`config.mk`:
```
export PLATFORM = asap7
export DESIGN_NAME = mul_div_unit
export DESIGN_NICKNAME = d
export VERILOG_FILES = /design/src/rtl/mul_div_defs.sv /design/src/rtl/mul_div_fsm.sv /design/src/rtl/mul_div_unit.sv
export SDC_FILE = /design/constraint.sdc
export NUM_CORES = 1
export LEC_CHECK = 0
export BUFFER_PORTS_ARGS = -buffer_cell BUFx2_ASAP7_75t_R
export CAP_MARGIN = 10
export CORE_MARGIN = 1.2
export CORE_UTILIZATION = 50
export CORNER = BC
export DETAILED_ROUTE_END_ITERATION = 7
export HOLD_SLACK_MARGIN = 10.0
export PLACE_DENSITY = 0.8
export SLEW_MARGIN = 10
export SYNTH_ARGS = -nofsm -noshare
export SYNTH_HDL_FRONTEND = slang
export SYNTH_SLANG_ARGS = --single-unit
```
`constraint.sdc`:
```
# times in ps, capacitances in fF
create_clock -name clk -period 470 [get_ports clk]
set_input_delay 70.5 -clock clk [delete_from_list [all_inputs] [get_ports clk]]
set_output_delay 70.5 -clock clk [all_outputs]
set_load 1 [all_outputs]
```
`src/rtl/mul_div_defs.sv`:
```
// Shared RV32M multiply/divide definitions: funct3 op codes, FSM states, widths.
// The control unit imports the same op constants.
package mul_div_defs;

  localparam int XLEN  = 32;
  localparam int ITER  = 32;
  localparam int CNT_W = 5;

  localparam logic [2:0] OP_MUL    = 3'b000;
  localparam logic [2:0] OP_MULH   = 3'b001;
  localparam logic [2:0] OP_MULHSU = 3'b010;
  localparam logic [2:0] OP_MULHU  = 3'b011;
  localparam logic [2:0] OP_DIV    = 3'b100;
  localparam logic [2:0] OP_DIVU   = 3'b101;
  localparam logic [2:0] OP_REM    = 3'b110;
  localparam logic [2:0] OP_REMU   = 3'b111;

  typedef enum logic [1:0] {
    ST_IDLE = 2'd0,
    ST_CALC = 2'd1,
    ST_FIX  = 2'd2,
    ST_DONE = 2'd3
  } state_e;

  // Two's-complement magnitude, applied only when the operand is signed.
  function automatic logic [XLEN-1:0] abs_cond(input logic [XLEN-1:0] v, input logic is_signed);
    return (is_signed && v[XLEN-1]) ? -v : v;
  endfunction

endpackage

```
`src/rtl/mul_div_fsm.sv`:
```
// Sequencer for the iterative mul/div unit: state register, iteration counter,
// Busy/Done outputs and the load/iterate/fix strobes for the datapath.
module mul_div_fsm
  import mul_div_defs::*;
(
  input  logic clk,
  input  logic reset,
  input  logic start_i,
  output logic load_o,
  output logic iter_o,
  output logic fix_o,
  output logic busy_o,
  output logic done_o
);

  state_e             state_q, state_d;
  logic [CNT_W-1:0]   cnt_q, cnt_d;
  logic               busy_q, done_q;

  always_comb begin
    state_d = state_q;
    cnt_d   = cnt_q;
    case (state_q)
      ST_IDLE: begin
        if (start_i) begin
          state_d = ST_CALC;
          cnt_d   = CNT_W'(ITER - 1);
        end
      end
      ST_CALC: begin
        // The 32nd iteration happens on the edge where the counter is 0.
        if (cnt_q == '0) state_d = ST_FIX;
        else             cnt_d   = cnt_q - 1'b1;
      end
      ST_FIX:  state_d = ST_DONE;
      ST_DONE: state_d = ST_IDLE;
      default: state_d = ST_IDLE;
    endcase
  end

  always_ff @(posedge clk or negedge reset) begin
    if (!reset) begin
      state_q <= ST_IDLE;
      cnt_q   <= '0;
      busy_q  <= 1'b0;
      done_q  <= 1'b0;
    end else begin
      state_q <= state_d;
      cnt_q   <= cnt_d;
      busy_q  <= (state_d == ST_CALC) || (state_d == ST_FIX);
      done_q  <= (state_d == ST_DONE);
    end
  end

  assign load_o = (state_q == ST_IDLE) && start_i;
  assign iter_o = (state_q == ST_CALC);
  assign fix_o  = (state_q == ST_FIX);
  assign busy_o = busy_q;
  assign done_o = done_q;

endmodule

```
`src/rtl/mul_div_unit.sv`:
```
// Iterative RV32M multiply/divide unit: radix-2 shift-add multiply and
// restoring divide, 34-cycle fixed latency from accepted Start_i to Done_o.
module mul_div_unit
  import mul_div_defs::*;
(
  input  logic            clk,
  input  logic            reset,
  input  logic            Start_i,
  input  logic [2:0]      MulDiv_Operation_i,
  input  logic [XLEN-1:0] A_i,
  input  logic [XLEN-1:0] B_i,
  output logic            Busy_o,
  output logic            Done_o,
  output logic [XLEN-1:0] Result_o
);

  logic load, iter, fix;

  mul_div_fsm u_fsm (
    .clk     (clk),
    .reset   (reset),
    .start_i (Start_i),
    .load_o  (load),
    .iter_o  (iter),
    .fix_o   (fix),
    .busy_o  (Busy_o),
    .done_o  (Done_o)
  );

  logic [2:0]        op_q, op_d;
  logic [XLEN-1:0]   a_mag_q, a_mag_d;
  logic [XLEN-1:0]   b_mag_q, b_mag_d;
  logic [XLEN-1:0]   a_raw_q, a_raw_d;
  logic              neg_q, neg_d;
  logic              div_zero_q, div_zero_d;
  logic              ovf_q, ovf_d;
  logic [2*XLEN-1:0] acc_q, acc_d;
  logic [XLEN-1:0]   rem_q, rem_d;
  logic [XLEN-1:0]   result_q, result_d;

  logic              a_signed, b_signed;
  logic [XLEN:0]     mul_sum;
  logic [XLEN:0]     div_shift;
  logic              div_ge;
  logic [2*XLEN-1:0] prod_fix;
  logic [XLEN-1:0]   quo_fix, rem_fix, fix_value;

  always_comb begin
    a_signed = 1'b0;
    b_signed = 1'b0;
    case (MulDiv_Operation_i)
      OP_MUL, OP_MULH, OP_DIV, OP_REM: begin
        a_signed = 1'b1;
        b_signed = 1'b1;
      end
      OP_MULHSU: a_signed = 1'b1;
      default: ;
    endcase
  end

  // Multiply: accumulator high half gains |A| when the current |B| bit is set.
  assign mul_sum = {1'b0, acc_q[2*XLEN-1:XLEN]} + (acc_q[0] ? {1'b0, a_mag_q} : '0);

  // Divide: dividend bits shift out of acc low half, quotient bits shift in.
  assign div_shift = {rem_q, acc_q[XLEN-1]};
  assign div_ge    = div_shift >= {1'b0, b_mag_q};

  always_comb begin
    prod_fix  = neg_q ? -acc_q : acc_q;
    quo_fix   = neg_q ? -acc_q[XLEN-1:0] : acc_q[XLEN-1:0];
    rem_fix   = neg_q ? -rem_q : rem_q;
    fix_value = '0;
    case (op_q)
      OP_MUL:                        fix_value = prod_fix[XLEN-1:0];
      OP_MULH, OP_MULHSU, OP_MULHU:  fix_value = prod_fix[2*XLEN-1:XLEN];
      OP_DIV, OP_DIVU: begin
        if (div_zero_q)  fix_value = '1;
        else if (ovf_q)  fix_value = {1'b1, {(XLEN-1){1'b0}}};
        else             fix_value = quo_fix;
      end
      OP_REM, OP_REMU: begin
        if (div_zero_q)  fix_value = a_raw_q;
        else if (ovf_q)  fix_value = '0;
        else             fix_value = rem_fix;
      end
      default: fix_value = '0;
    endcase
  end

  always_comb begin
    op_d       = op_q;
    a_mag_d    = a_mag_q;
    b_mag_d    = b_mag_q;
    a_raw_d    = a_raw_q;
    neg_d      = neg_q;
    div_zero_d = div_zero_q;
    ovf_d      = ovf_q;
    acc_d      = acc_q;
    rem_d      = rem_q;
    result_d   = result_q;

    if (load) begin
      op_d       = MulDiv_Operation_i;
      a_mag_d    = abs_cond(A_i, a_signed);
      b_mag_d    = abs_cond(B_i, b_signed);
      a_raw_d    = A_i;
      div_zero_d = (B_i == '0);
      ovf_d      = (MulDiv_Operation_i == OP_DIV || MulDiv_Operation_i == OP_REM) &&
                   (A_i == {1'b1, {(XLEN-1){1'b0}}}) && (B_i == '1);
      rem_d      = '0;
      if (!MulDiv_Operation_i[2]) begin
        neg_d = (a_signed & A_i[XLEN-1]) ^ (b_signed & B_i[XLEN-1]);
        acc_d = {{XLEN{1'b0}}, abs_cond(B_i, b_signed)};
      end else begin
        case (MulDiv_Operation_i)
          OP_DIV:  neg_d = A_i[XLEN-1] ^ B_i[XLEN-1];
          OP_REM:  neg_d = A_i[XLEN-1];
          default: neg_d = 1'b0;
        endcase
        acc_d = {{XLEN{1'b0}}, abs_cond(A_i, a_signed)};
      end
    end else if (iter) begin
      if (!op_q[2]) begin
        acc_d = {mul_sum, acc_q[XLEN-1:1]};
      end else begin
        acc_d[XLEN-1:0] = {acc_q[XLEN-2:0], div_ge};
        rem_d = div_ge ? XLEN'(div_shift - {1'b0, b_mag_q}) : div_shift[XLEN-1:0];
      end
    end else if (fix) begin
      result_d = fix_value;
    end
  end

  always_ff @(posedge clk or negedge reset) begin
    if (!reset) begin
      op_q       <= '0;
      a_mag_q    <= '0;
      b_mag_q    <= '0;
      a_raw_q    <= '0;
      neg_q      <= 1'b0;
      div_zero_q <= 1'b0;
      ovf_q      <= 1'b0;
      acc_q      <= '0;
      rem_q      <= '0;
      result_q   <= '0;
    end else begin
      op_q       <= op_d;
      a_mag_q    <= a_mag_d;
      b_mag_q    <= b_mag_d;
      a_raw_q    <= a_raw_d;
      neg_q      <= neg_d;
      div_zero_q <= div_zero_d;
      ovf_q      <= ovf_d;
      acc_q      <= acc_d;
      rem_q      <= rem_d;
      result_q   <= result_d;
    end
  end

  assign Result_o = result_q;

endmodule

```
==> results of run 1 <==
layout make-up:
class / instances / share of cell area
multi-input cells: 1834 / 0.6139
repair buffers: 126 / 0.02945
flip-flops and latches: 238 / 0.2700
tie cells: 238 / 0.03116
well taps: 184 / 0.01606
inverters: 170 / 0.02225
clock inverters: 9 / 0.003884
clock buffers: 16 / 0.01331
layer usage:
layer,track usage,vias up,wire length (um)
M5,0.01807,17,193
M1,-,8687,-
M2,0.3172,13801,2771
M3,0.2586,2509,4110
M7,0,-,0
M6,0,0,16
M4,0.05062,190,1593
layout by cell type, fill, tap and decap left out, drive strengths merged, types with 3 or more instances in the layout:
cell type	count
AND2	143
AND3	75
AND4	49
AND5	19
AO21	232
AO211	3
AO22	18
AO221	50
AO222	3
AO32	61
AOI21	44
AOI211	4
AOI22	3
AOI221	3
BUF	142
DFFASRHQN	238
INV	177
MAJ	43
NAND2	122
NAND3	6
NOR2	120
NOR3	4
OA21	181
OA211	48
OA22	8
OA222	10
OAI21	21
OAI22	46
OR2	77
OR3	95
OR4	36
OR5	4
TIEHI	238
XNOR2	231
XOR2	68
logic make-up after synthesis:
logic type / share of synthesized area
AO/OA/AOI/OAI: 0.2610
XOR/XNOR: 0.1518
adder cells (fa/ha/maj): 0.01915
buffers and inverters: 0.06553
flip-flops: 0.2856
other: 0.0001384
AND/OR/NAND/NOR: 0.2168
flip-flops by register name, indices dropped and copies added, names as in the netlist:
| signal | flops |
|---|---|
| a_mag_q | 32 |
| neg_q | 1 |
| a_raw_q | 31 |
| b_mag_q | 32 |
| rem_q | 32 |
| u_fsm.state_q | 2 |
| op_q | 3 |
| u_fsm.busy_o | 1 |
| u_fsm.done_o | 1 |
| u_fsm.cnt_q | 5 |
| Result_o | 32 |
| div_zero_q | 1 |
| ovf_q | 1 |
| acc_q | 64 |
power by group:
part	switching [uW]	internal [uW]	total, uW
clock	303	279	582
combinational	2210	2770	4980
sequential	675	1280	1950
synth_stat cells (2+ instances only):
master       number
AND2x2          143
AND3x1           75
AND4x1           49
AND5x1           19
AO211x2           3
AO21x1          232
AO221x1          49
AO222x2           3
AO22x1           18
AO31x2            2
AO32x1           61
AOI211x1          4
AOI21x1          44
AOI221x1          3
AOI22x1           3
BUFx2           182
DFFASRHQNx1     238
FAx1              2
INVx1           170
MAJx2            43
NAND2x1         122
NAND3x1           6
NOR2x1          120
NOR3x1            4
OA211x2          48
OA21x2          181
OA222x2          10
OA22x2            8
OA31x2            2
OAI21x1          21
OAI22x1          46
OR2x2            77
OR3x1            90
OR3x4             4
OR4x1            32
OR4x2             4
OR5x1             3
XNOR2x2         231
XOR2x2           68
how the worst min path moves through the flow:
stage                                      from            to  slack [ps]
final                     MulDiv_Operation_i[0]       op_q[0]          18
after global routing      MulDiv_Operation_i[0]       op_q[0]          18
after CTS                 MulDiv_Operation_i[0]       op_q[0]          17
after detailed placement           Result_o[30]  Result_o[30]          40
after global placement             Result_o[26]  Result_o[26]          40
after floorplan                    Result_o[26]  Result_o[26]          38
per-stage QoR:
step | hold WS, ps | cells | setup slack (ps) | power, uW
after floorplan | 38.04 | 2662 | 4.892 | 6321
after global placement | 39.96 | 2788 | 74.71 | 6772
after detailed placement | 40.29 | 2789 | 72.43 | 6842
after CTS | 17.28 | 2815 | 85.51 | 7421
after global routing | 17.97 | 2815 | 71.41 | 7677
final | 18.24 | 2815 | 76.58 | 7508
worst max-delay path, stage by stage, from the launching register on:
cell	delay, ps
DFFASRHQNx1	54
INVx1	26
OR2x2	22
AND5x1	36
AND4x1	24
AND5x1	30
AO221x1	29
AOI211x1	34
BUFx3	40
OR3x1	28
XNOR2x2	22
AO32x1	18
timing repair:
action	in CTS	in global routing
endpoints found under the hold margin	4	0
setup endpoints to repair	0	0
hold buffers	1	0
==> out/qor.csv, run 1 <==
stage,metric,value,unit
status,status,"finished, final reports clean",
floorplan,Ports,104,
global_route,first-pass GRT wire length,12700,um
detailed_routing,DRT Wirelength,8685,um
global_route,largest net degree at the start of global routing,112,
timing,Slew @ Worst Pin,263.9,ps
floorplan,Die Wd,27.54,um
global_route,number of global-route vias before repair,21339,
synthesis,"flops & latches, synth",238,
timing,min Tclk post-route,393.4,ps
global_route,grt ovf,0,
final_layout,Area growth syn-to-layout,5.754,%
pwr,Pwr Density,22470,nW/um^2
worst_setup_path,worst-path maximum fanout,16,
cts,clock tree buffer depth,3,
worst_setup_path,crit end category,register,
worst_setup_path,worst setup path end,rem_q[0],
synthesis,Synth Instances,2425,
detailed_routing,WL per Instance,3.085,um
worst_setup_path,Crit path arrival time,441,ps
worst_setup_path,worst setup path startpoint,rem_q[27],
cts,Clock Pin Slew Worst Setup and Hold Paths,18,ps
synthesis,asr flop ratio synth,1.000,
synthesis,top cell type by total area after synthesis,DFFASRHQNx1,
cts,CTS H-tree lvls,1,
cts,setup bufs post-CTS,0,
worst_setup_path,RR Endpoint,rem_q[0],
final_layout,Register Area,90.22,sq um
cts,Resized cells post-CTS,0,
synthesis,"Top FF cell, synth",DFFASRHQNx1,
timing,"Slew Viols, Final",0,
worst_setup_path,R2R cell count,11,
final_layout,fillers,3027,
timing,Hold Fails Final Rpt,0,
worst_setup_path,r2r setup slk,77,ps
cts,CTS tree,built,
detailed_routing,Via-to-Cell Ratio,8.953,
timing,FMAX,2542,MHz
final_layout,multi-input logic area,205.1,sq um
worst_setup_path,RR Startpoint,rem_q[27],
timing,clk_skew,6.925,ps
synthesis,synthesized area per cell,0.1303,sq um
cts,CTS sink cnt,238,
synthesis,"top cells by area, synth","DFFASRHQNx1, XNOR2x2, AO21x1",
synthesis,Post-Synthesis Cell Area,315.9,sq um
detailed_routing,post-route ant nets,0,
min_path,worst hold-check path type,input port to register,
synthesis,register area share after synthesis,0.2856,
detailed_routing,DR vias,25204,
job,max_cap viols,0,
timing,Final Setup Violations,0,
detailed_routing,router iterations before antenna repair,4,
floorplan,starting density of the core,0.5076,
floorplan,CORE AREA,622.4,sq um
timing,RSZ-0062 raised after global routing,false,
synthesis,area fraction of the dominant cell type after synthesis,0.2856,
synthesis,Yosys Warn Count,1,
worst_setup_path,Startpoint Class,register,
worst_setup_path,worst path required time,518,ps
timing,Final period util,0.8371,
detailed_routing,DRC Markers,0,
cts,clock root buffer master,BUFx8,
placement,Port Buffer Count,103,
min_path,hold path depth,2,
pwr,peak supply drop,6.078,mV
timing,TNS Setup,0,ps
floorplan,die area,758.3,sq um
timing,max_slew headroom,0.1752,
synthesis,count of cell types in the netlist,44,
placement,DP HPWL,6692,um
final_layout,Total Nets Final,2695,
final_layout,diode count,0,
floorplan,die height,27.54,um
cts,CTS Buf Count,15,
detailed_routing,Initial DRC Count,843,
final_layout,Post-Layout Inst Area,334.1,sq um
placement,Placement Cell Area,328.3,sq um
final_layout,share of layout cells above drive strength 1,0.3740,
global_route,GRT Total Usage,0.1316,
cts,clock latency on the worst-skew pair,67,ps
worst_setup_path,WS Path Type,register to register,
floorplan,row count,92,
final_layout,Finished Core Util,0.5368,
placement,RePlAce Congestion,0.6426,
pwr,Pleak,0.2007,uW
No activity file was read; power rests on OpenSTA's default activity.
==> run 2: changes to the inputs <==
Settings changed: PLACE_DENSITY 0.8 to 0.77.
Clock period 470 ps to 375 ps, I/O delays scaled along.
==> out/qor.csv, run 2 (synthesis results as in run 1) <==
stage,metric,value,unit,change
timing,RSZ-0062 raised after global routing,false,,
cts,CTS sink cnt,238,,unchanged
global_route,grt ovf,0,,unchanged
pwr,Pleak,0.2109,uW,+5.0%
worst_setup_path,worst path required time,434,ps,-84 ps
cts,clock root buffer master,BUFx8,,
worst_setup_path,RR Endpoint,acc_q[61],,
timing,min Tclk post-route,371.7,ps,-21.70 ps
placement,Placement Cell Area,335.2,sq um,+2.1%
final_layout,register with the most flip-flops,acc_q,,
worst_setup_path,Startpoint Class,register,,
detailed_routing,DRT Wirelength,8915,um,+2.6%
worst_setup_path,worst-path maximum fanout,52,,+36
timing,Final Setup Violations,0,,unchanged
final_layout,fillers,3121,,+3.1%
worst_setup_path,Crit path arrival time,430,ps,-11 ps
pwr,Comb pwr share,0.679,,+0.016
global_route,GRT Total Usage,0.1357,,+0.004066
detailed_routing,post-route ant nets,0,,unchanged
timing,clk_skew,7.170,ps,+0.2445 ps
pwr,Switch Pwr,4049,uW,+27%
floorplan,Die Wd,27.54,um,unchanged
timing,Slew @ Worst Pin,232.3,ps,-31.61 ps
pwr,power share of the clock group,0.086,,+0.009
placement,RePlAce Congestion,0.6613,,+2.9%
final_layout,diode count,0,,unchanged
final_layout,share of layout cells above drive strength 1,0.3998,,+0.02578
floorplan,die area,758.3,sq um,unchanged
pwr,Cell Int Power,5618,uW,+30%
worst_setup_path,WS Path Type,register to register,,
pwr,peak supply drop,7.679,mV,+26%
floorplan,row count,92,,unchanged
timing,Hold WS,12.06,ps,-6.175 ps
final_layout,max reg flops,64,,unchanged
global_route,largest net degree at the start of global routing,80,,-29%
worst_setup_path,r2r setup slk,3,ps,-73 ps
pwr,sequential group share of total power,0.235,,-0.025
detailed_routing,DR vias,25813,,+2.4%
detailed_routing,Initial DRC Count,668,,-21%
status,status,"finished, final reports clean",,
worst_setup_path,crit end category,register,,
min_path,worst hold-check path type,input port to asynchronous set/reset pin,,
cts,clock latency on the worst-skew pair,68,ps,about the same
worst_setup_path,CP bufs+invs,2,,unchanged
timing,Final period util,0.9913,,+0.1542
worst_setup_path,Max stage delay on crit path,52,ps,-3 ps
detailed_routing,Via-to-Cell Ratio,8.831,,-1.4%
timing,max_slew headroom,0.2740,,+0.09879
floorplan,CORE AREA,622.4,sq um,unchanged
final_layout,Register Area,90.22,sq um,unchanged
job,max_cap viols,0,,unchanged
final_layout,most frequent cells in the layout,"DFFASRHQNx1, TIEHIx1, XNOR2x2",,
timing,"Slew Viols, Final",0,,unchanged
floorplan,die height,27.54,um,unchanged
cts,Clock Pin Slew Worst Setup and Hold Paths,14,ps,-4 ps
detailed_routing,wire length on M4,1536,um,-3.6%
global_route,first-pass GRT wire length,13040,um,+2.7%
cts,CTS H-tree lvls,1,,unchanged
timing,Hold Fails Final Rpt,0,,unchanged
final_layout,multi-input logic area,205.2,sq um,about the same
final_layout,Finished Core Util,0.5535,,+0.01665
cts,CTS Buf Count,16,,+1
final_layout,Total Nets Final,2802,,+4.0%
pwr,Pwr Density,28060,nW/um^2,+25%
floorplan,starting density of the core,0.5076,,unchanged
timing,FMAX,2690,MHz,+5.8%
detailed_routing,Routed M2 length,2888,um,+4.2%
worst_setup_path,RR Startpoint,acc_q[0],,
placement,DP HPWL,6975,um,+4.2%
worst_setup_path,R2R cell count,11,,unchanged
placement,Port Buffer Count,103,,unchanged
cts,clock tree buffer depth,3,,unchanged
detailed_routing,DR WL M3,4280,um,+4.1%
pwr,Sw Share,0.4188,,-0.005183
final_layout,Post-Layout Inst Area,344.5,sq um,+3.1%
cts,CTS tree,built,,
detailed_routing,router iterations before antenna repair,5,,+1
worst_setup_path,slowest CP cell,DFFASRHQNx1,,
final_layout,Area growth syn-to-layout,9.035,%,
floorplan,Ports,104,,unchanged
global_route,number of global-route vias before repair,22125,,+3.7%
worst_setup_path,Top delay family on crit path,compound AO/OA/AOI/OAI gates,,
worst_setup_path,worst path cell trace,BUFx6f -> BUFx6f -> AOI21x1 -> OR3x1 -> AND2x2 -> OR4x1 -> OR3x1 -> AO31x2 -> AO21x2 -> OA211x2 -> AO221x1,,
detailed_routing,WL per Instance,3.050,um,-1.1%
detailed_routing,DRC Markers,0,,unchanged
[run 2: cell count changes in the layout (fill, tap and decap cells not counted), sizes merged]
cell	before	now
BUF	142	253
INV	177	174
[run 2: worst max-delay path by stage]
stage,from,endpoint,slack (ps),cells past startpoint
2_1_floorplan,acc_q[0],acc_q[53],-16,19
3_3_place_gp,B_i[4],acc_q[28],5,11
3_5_place_dp,B_i[4],acc_q[28],3,11
4_1_cts,acc_q[0],acc_q[53],27,13
5_1_grt,acc_q[0],acc_q[61],11,11
6_report,acc_q[0],acc_q[61],3,11
[run 2: metal layers]
| layer | part of all wire | up-vias | global-route usage |
|---|---|---|---|
| M7 | 0 | - | 0 |
| M6 | 0.0027 | 2 | 0 |
| M5 | 0.021 | 14 | 0.01781 |
| M4 | 0.17 | 179 | 0.04972 |
| M3 | 0.48 | 2505 | 0.2732 |
| M2 | 0.32 | 14211 | 0.3220 |
| M1 | - | 8902 | - |
[run 2: final cells by class]
| class | count | share of cell area |
|---|---|---|
| repair buffers | 232 | 0.05527 |
| clock buffers | 21 | 0.01663 |
| multi-input cells | 1834 | 0.5956 |
| inverters | 170 | 0.02158 |
| clock inverters | 6 | 0.003174 |
| well taps | 184 | 0.01557 |
| tie cells | 238 | 0.03022 |
| flip-flops and latches | 238 | 0.2619 |
[run 2: metrics by stage]
| stage | TNS, ps | cells | total power, uW | worst slack [ps] |
|---|---|---|---|---|
| final | 0 | 2923 | 9667 | 3.277 |
| after detailed placement | 0 | 2862 | 8726 | 3.326 |
| after CTS | 0 | 2923 | 9564 | 26.61 |
| after global placement | 0 | 2862 | 8645 | 5.034 |
| after global routing | 0 | 2923 | 9885 | 10.76 |
| after floorplan | -38.54 | 2662 | 7977 | -15.84 |
[run 2: timing repair]
action / CTS / global route
setup buffers: 0 / 0
hold buffers: 34 / 0
endpoints found under the setup margin: 0 / 0
gates resized for setup: 0 / 0
endpoints found under the hold margin: 56 / 0
[run 2: worst register-to-register path: cells and delay by family (launching register included)]
family                 cells  stage delay [ps]
AOI/OAI and AO/OA          5              157
buffers and inverters      2               65
DFF                        1               52
and+or+nand+nor            4               93
[run 2: power groups by stage]
stage / clock, uW / combinational [uW] / sequential, uW
after detailed placement: 0 / 6450 / 2270
final: 834 / 6560 / 2270
after global placement: 0 / 6380 / 2260
after floorplan: 0 / 5990 / 1990
after global routing: 859 / 6730 / 2290
after CTS: 831 / 6480 / 2250
==> run 3: changes to the inputs <==
Settings changed: ABC_AREA set to 1, CAP_MARGIN 10 to not set.
==> out/qor.csv, run 3 <==
stage,metric,value,unit,change
detailed_routing,DR vias,26894,,+4.2%
worst_setup_path,crit end category,register,,
timing,FMAX,2993,MHz,+11%
floorplan,Ports,104,,unchanged
worst_setup_path,worst setup path startpoint,rem_q[0],,
floorplan,Die Wd,28.55,um,+3.7%
placement,Port Buffer Count,103,,unchanged
final_layout,diode count,0,,unchanged
cts,setup bufs post-CTS,0,,unchanged
worst_setup_path,RR Endpoint,rem_q[25],,
synthesis,most frequent cell after synthesis,NOR2x1,,
timing,Hold WS,12.92,ps,+0.8627 ps
cts,CTS H-tree lvls,1,,unchanged
synthesis,"Top FF cell, synth",DFFASRHQNx1,,
placement,Cells after DPL,3370,,+18%
synthesis,"flops & latches, synth",238,,unchanged
global_route,number of global-route vias before repair,23172,,+4.7%
final_layout,max reg flops,64,,unchanged
synthesis,Adder-Cell Fraction of Synth Area,0.003880,,-0.01527
worst_setup_path,R2R cell count,11,,unchanged
worst_setup_path,r2r setup slk,41,ps,+38 ps
synthesis,post-synthesis simple-gate area fraction,0.2932,,+0.07632
final_layout,Area growth syn-to-layout,7.940,%,
worst_setup_path,Startpoint Class,register,,
pwr,peak supply drop,9.910,mV,+29%
synthesis,synthesized area per cell,0.1190,sq um,-8.7%
worst_setup_path,slowest CP cell,DFFASRHQNx1,,
global_route,first-pass GRT wire length,13560,um,+4.0%
worst_setup_path,worst-path maximum fanout,19,,-63%
floorplan,CORE AREA,676.0,sq um,+8.6%
detailed_routing,Via-to-Cell Ratio,7.855,,-11%
timing,clk_skew,7.886,ps,+0.7165 ps
min_path,worst hold-check path type,input port to register,,
worst_setup_path,worst setup path end,rem_q[25],,
pwr,Pleak,0.2015,uW,-4.4%
final_layout,fillers,3880,,+24%
timing,Final Setup Violations,0,,unchanged
timing,RSZ-0062 raised after global routing,false,,
timing,TNS Setup,0,ps,unchanged
synthesis,post-synthesis compound-gate area fraction,0.2944,,+0.03340
synthesis,XOR/XNOR Fraction of Synth Area,0.06767,,-0.08410
final_layout,share of layout cells above drive strength 1,0.1957,,-0.2041
detailed_routing,post-route ant nets,0,,unchanged
timing,Slew @ Worst Pin,194.4,ps,-37.95 ps
synthesis,asr flop ratio synth,1.000,,unchanged
synthesis,largest family of logic cells by synthesized area,compound AO/OA/AOI/OAI gates,,
synthesis,Post-Synthesis Cell Area,341.9,sq um,+8.2%
detailed_routing,router iterations before antenna repair,4,,-1
pwr,Total Power,10630,uW,+10%
synthesis,Yosys Warn Count,1,,unchanged
cts,Resized cells post-CTS,0,,unchanged
placement,RePlAce Congestion,0.6451,,-2.4%
worst_setup_path,Max stage delay on crit path,61,ps,+10 ps
timing,"Slew Viols, Final",0,,unchanged
cts,CTS sink cnt,238,,unchanged
timing,final setup margin,40.85,ps,+37.57 ps
cts,clock root buffer master,BUFx8,,
final_layout,post-layout instance count excluding filler cells,3424,,+17%
cts,CTS tree,built,,
synthesis,area fraction of the dominant cell type after synthesis,0.2639,,-0.02169
status,status,"finished, final reports clean",,
timing,Final period util,0.8911,,-0.1002
placement,pre-CTS setup slack,56.52,ps,+53.20 ps
worst_setup_path,WS Path Type,register to register,,
detailed_routing,WL per Instance,2.671,um,-12%
final_layout,Total Nets Final,3248,,+16%
synthesis,top cell type by total area after synthesis,DFFASRHQNx1,,
cts,CTS Buf Count,15,,-1
cts,clock latency on the worst-skew pair,69,ps,about the same
cts,"Hold-fix buffers, CTS",28,,-18%
detailed_routing,DRT Wirelength,9144,um,+2.6%
synthesis,register area share after synthesis,0.2639,,-0.02169
detailed_routing,DRC Markers,0,,unchanged
final_layout,most frequent cells in the layout,"NOR2x1, INVx1, NAND2x1",,
floorplan,starting density of the core,0.5058,,-0.001878
floorplan,row count,96,,+4.3%
timing,max_slew headroom,0.3925,,+0.1186
final_layout,"most common cell after layout, fill and taps aside",NOR2x1,,
cts,Clock Pin Slew Worst Setup and Hold Paths,16,ps,+2 ps
global_route,GRT Total Usage,0.1307,,-0.004958
synthesis,commonest cells in the netlist,"NOR2x1, INVx1, NAND2x1",,
worst_setup_path,Crit path arrival time,384,ps,-47 ps
cts,clock tree buffer depth,3,,unchanged
job,max_cap viols,0,,unchanged
placement,DP HPWL,7425,um,+6.5%
worst_setup_path,RR Startpoint,rem_q[0],,
global_route,largest net degree at the start of global routing,69,,-14%
timing,min Tclk post-route,334.1,ps,-37.57 ps
timing,Hold Fails Final Rpt,0,,unchanged
floorplan,die height,28.55,um,+3.7%
floorplan,die area,815.1,sq um,+7.5%
worst_setup_path,worst path cell trace,INVx1 -> AOI22x1 -> AOI21x1 -> AOI21x1 -> OR2x2 -> AOI21x1 -> OAI21x1 -> NAND2x2 -> BUFx6f -> OAI21x1 -> OAI21x1,,
synthesis,count of cell types in the netlist,45,,+2.3%
detailed_routing,Initial DRC Count,660,,-1.2%
synthesis,"top cells by area, synth","DFFASRHQNx1, NOR2x1, OAI21x1",,
worst_setup_path,worst path required time,425,ps,-9 ps
min_path,hold path start,A_i[29],,
final_layout,register with the most flip-flops,acc_q,,
global_route,grt ovf,0,,unchanged
pwr,Pwr Density,28810,nW/um^2,+2.7%
synthesis,Synth Instances,2874,,+19%
run 3: changes by cell type after synthesis, moves of 171 or more:
cell     before  now
NOR2x1      120  387
OAI21x1      21  265
INVx1       170  364
XNOR2x2     231   39
AOI21x1      44  232
NAND2x1     122  293
run 3: critical path, delay by kind of cell, from the launching register on:
| kind | cells | cell delay, ps |
|---|---|---|
| compound gates | 7 | 99 |
| flops | 1 | 61 |
| buf+inv | 2 | 68 |
| simple gates | 2 | 64 |
run 3: metrics by stage:
step,utilization,instance area [sq um]
2_1_floorplan,-,352.3
4_1_cts,0.5457,368.9
6_report,0.5459,369.1
3_3_place_gp,0.5340,361.0
5_1_grt,0.5459,369.1
3_5_place_dp,0.5340,361.0
run 3: area by class of cell:
| class | count | area [sq um] | share of cell area |
|---|---|---|---|
| clock buffer | 19 | 5.190 | 0.01406 |
| clock inverter | 5 | 0.6707 | 0.001817 |
| inverter | 369 | 16.24 | 0.04401 |
| multi-input combinational | 2141 | 225.5 | 0.6110 |
| sequential | 238 | 90.22 | 0.2445 |
| tap | 241 | 7.028 | 0.01904 |
| tie | 238 | 10.41 | 0.02821 |
| timing repair buffer | 173 | 13.82 | 0.03745 |
run 3: how the worst min path moves through the flow:
stage	cells past startpoint	end	slack, ps
global placement	1	u_fsm.cnt_q[4]	39
floorplan	1	u_fsm.cnt_q[4]	38
global route	2	a_raw_q[22]	10
finish	2	a_raw_q[29]	13
detailed placement	1	u_fsm.cnt_q[4]	40
CTS	2	a_raw_q[29]	10
run 3: cell families after synthesis:
group,after synthesis
adder cells (fa/ha/maj),9
buffers and inverters,494
XOR/XNOR,144
AND/OR/NAND/NOR,1085
other,1
flip-flops,238
AO/OA/AOI/OAI,903
run 3: power by group:
group	internal (uW)	switching, uW
registers	1550	653
clock network	397	374
logic	3190	4470
total	5140	5490
run 3: layer usage:
metal | wire length [um] | vias to the layer above | track usage | part of all wire
M1 | - | 9834 | - | -
M2 | 3195 | 14769 | 0.3215 | 0.35
M3 | 4394 | 2189 | 0.2615 | 0.48
M4 | 1416 | 102 | 0.04070 | 0.15
M5 | 138 | 0 | 0.01338 | 0.015
M6 | 0 | 0 | 0 | 0
M7 | 0 | - | 0 | 0
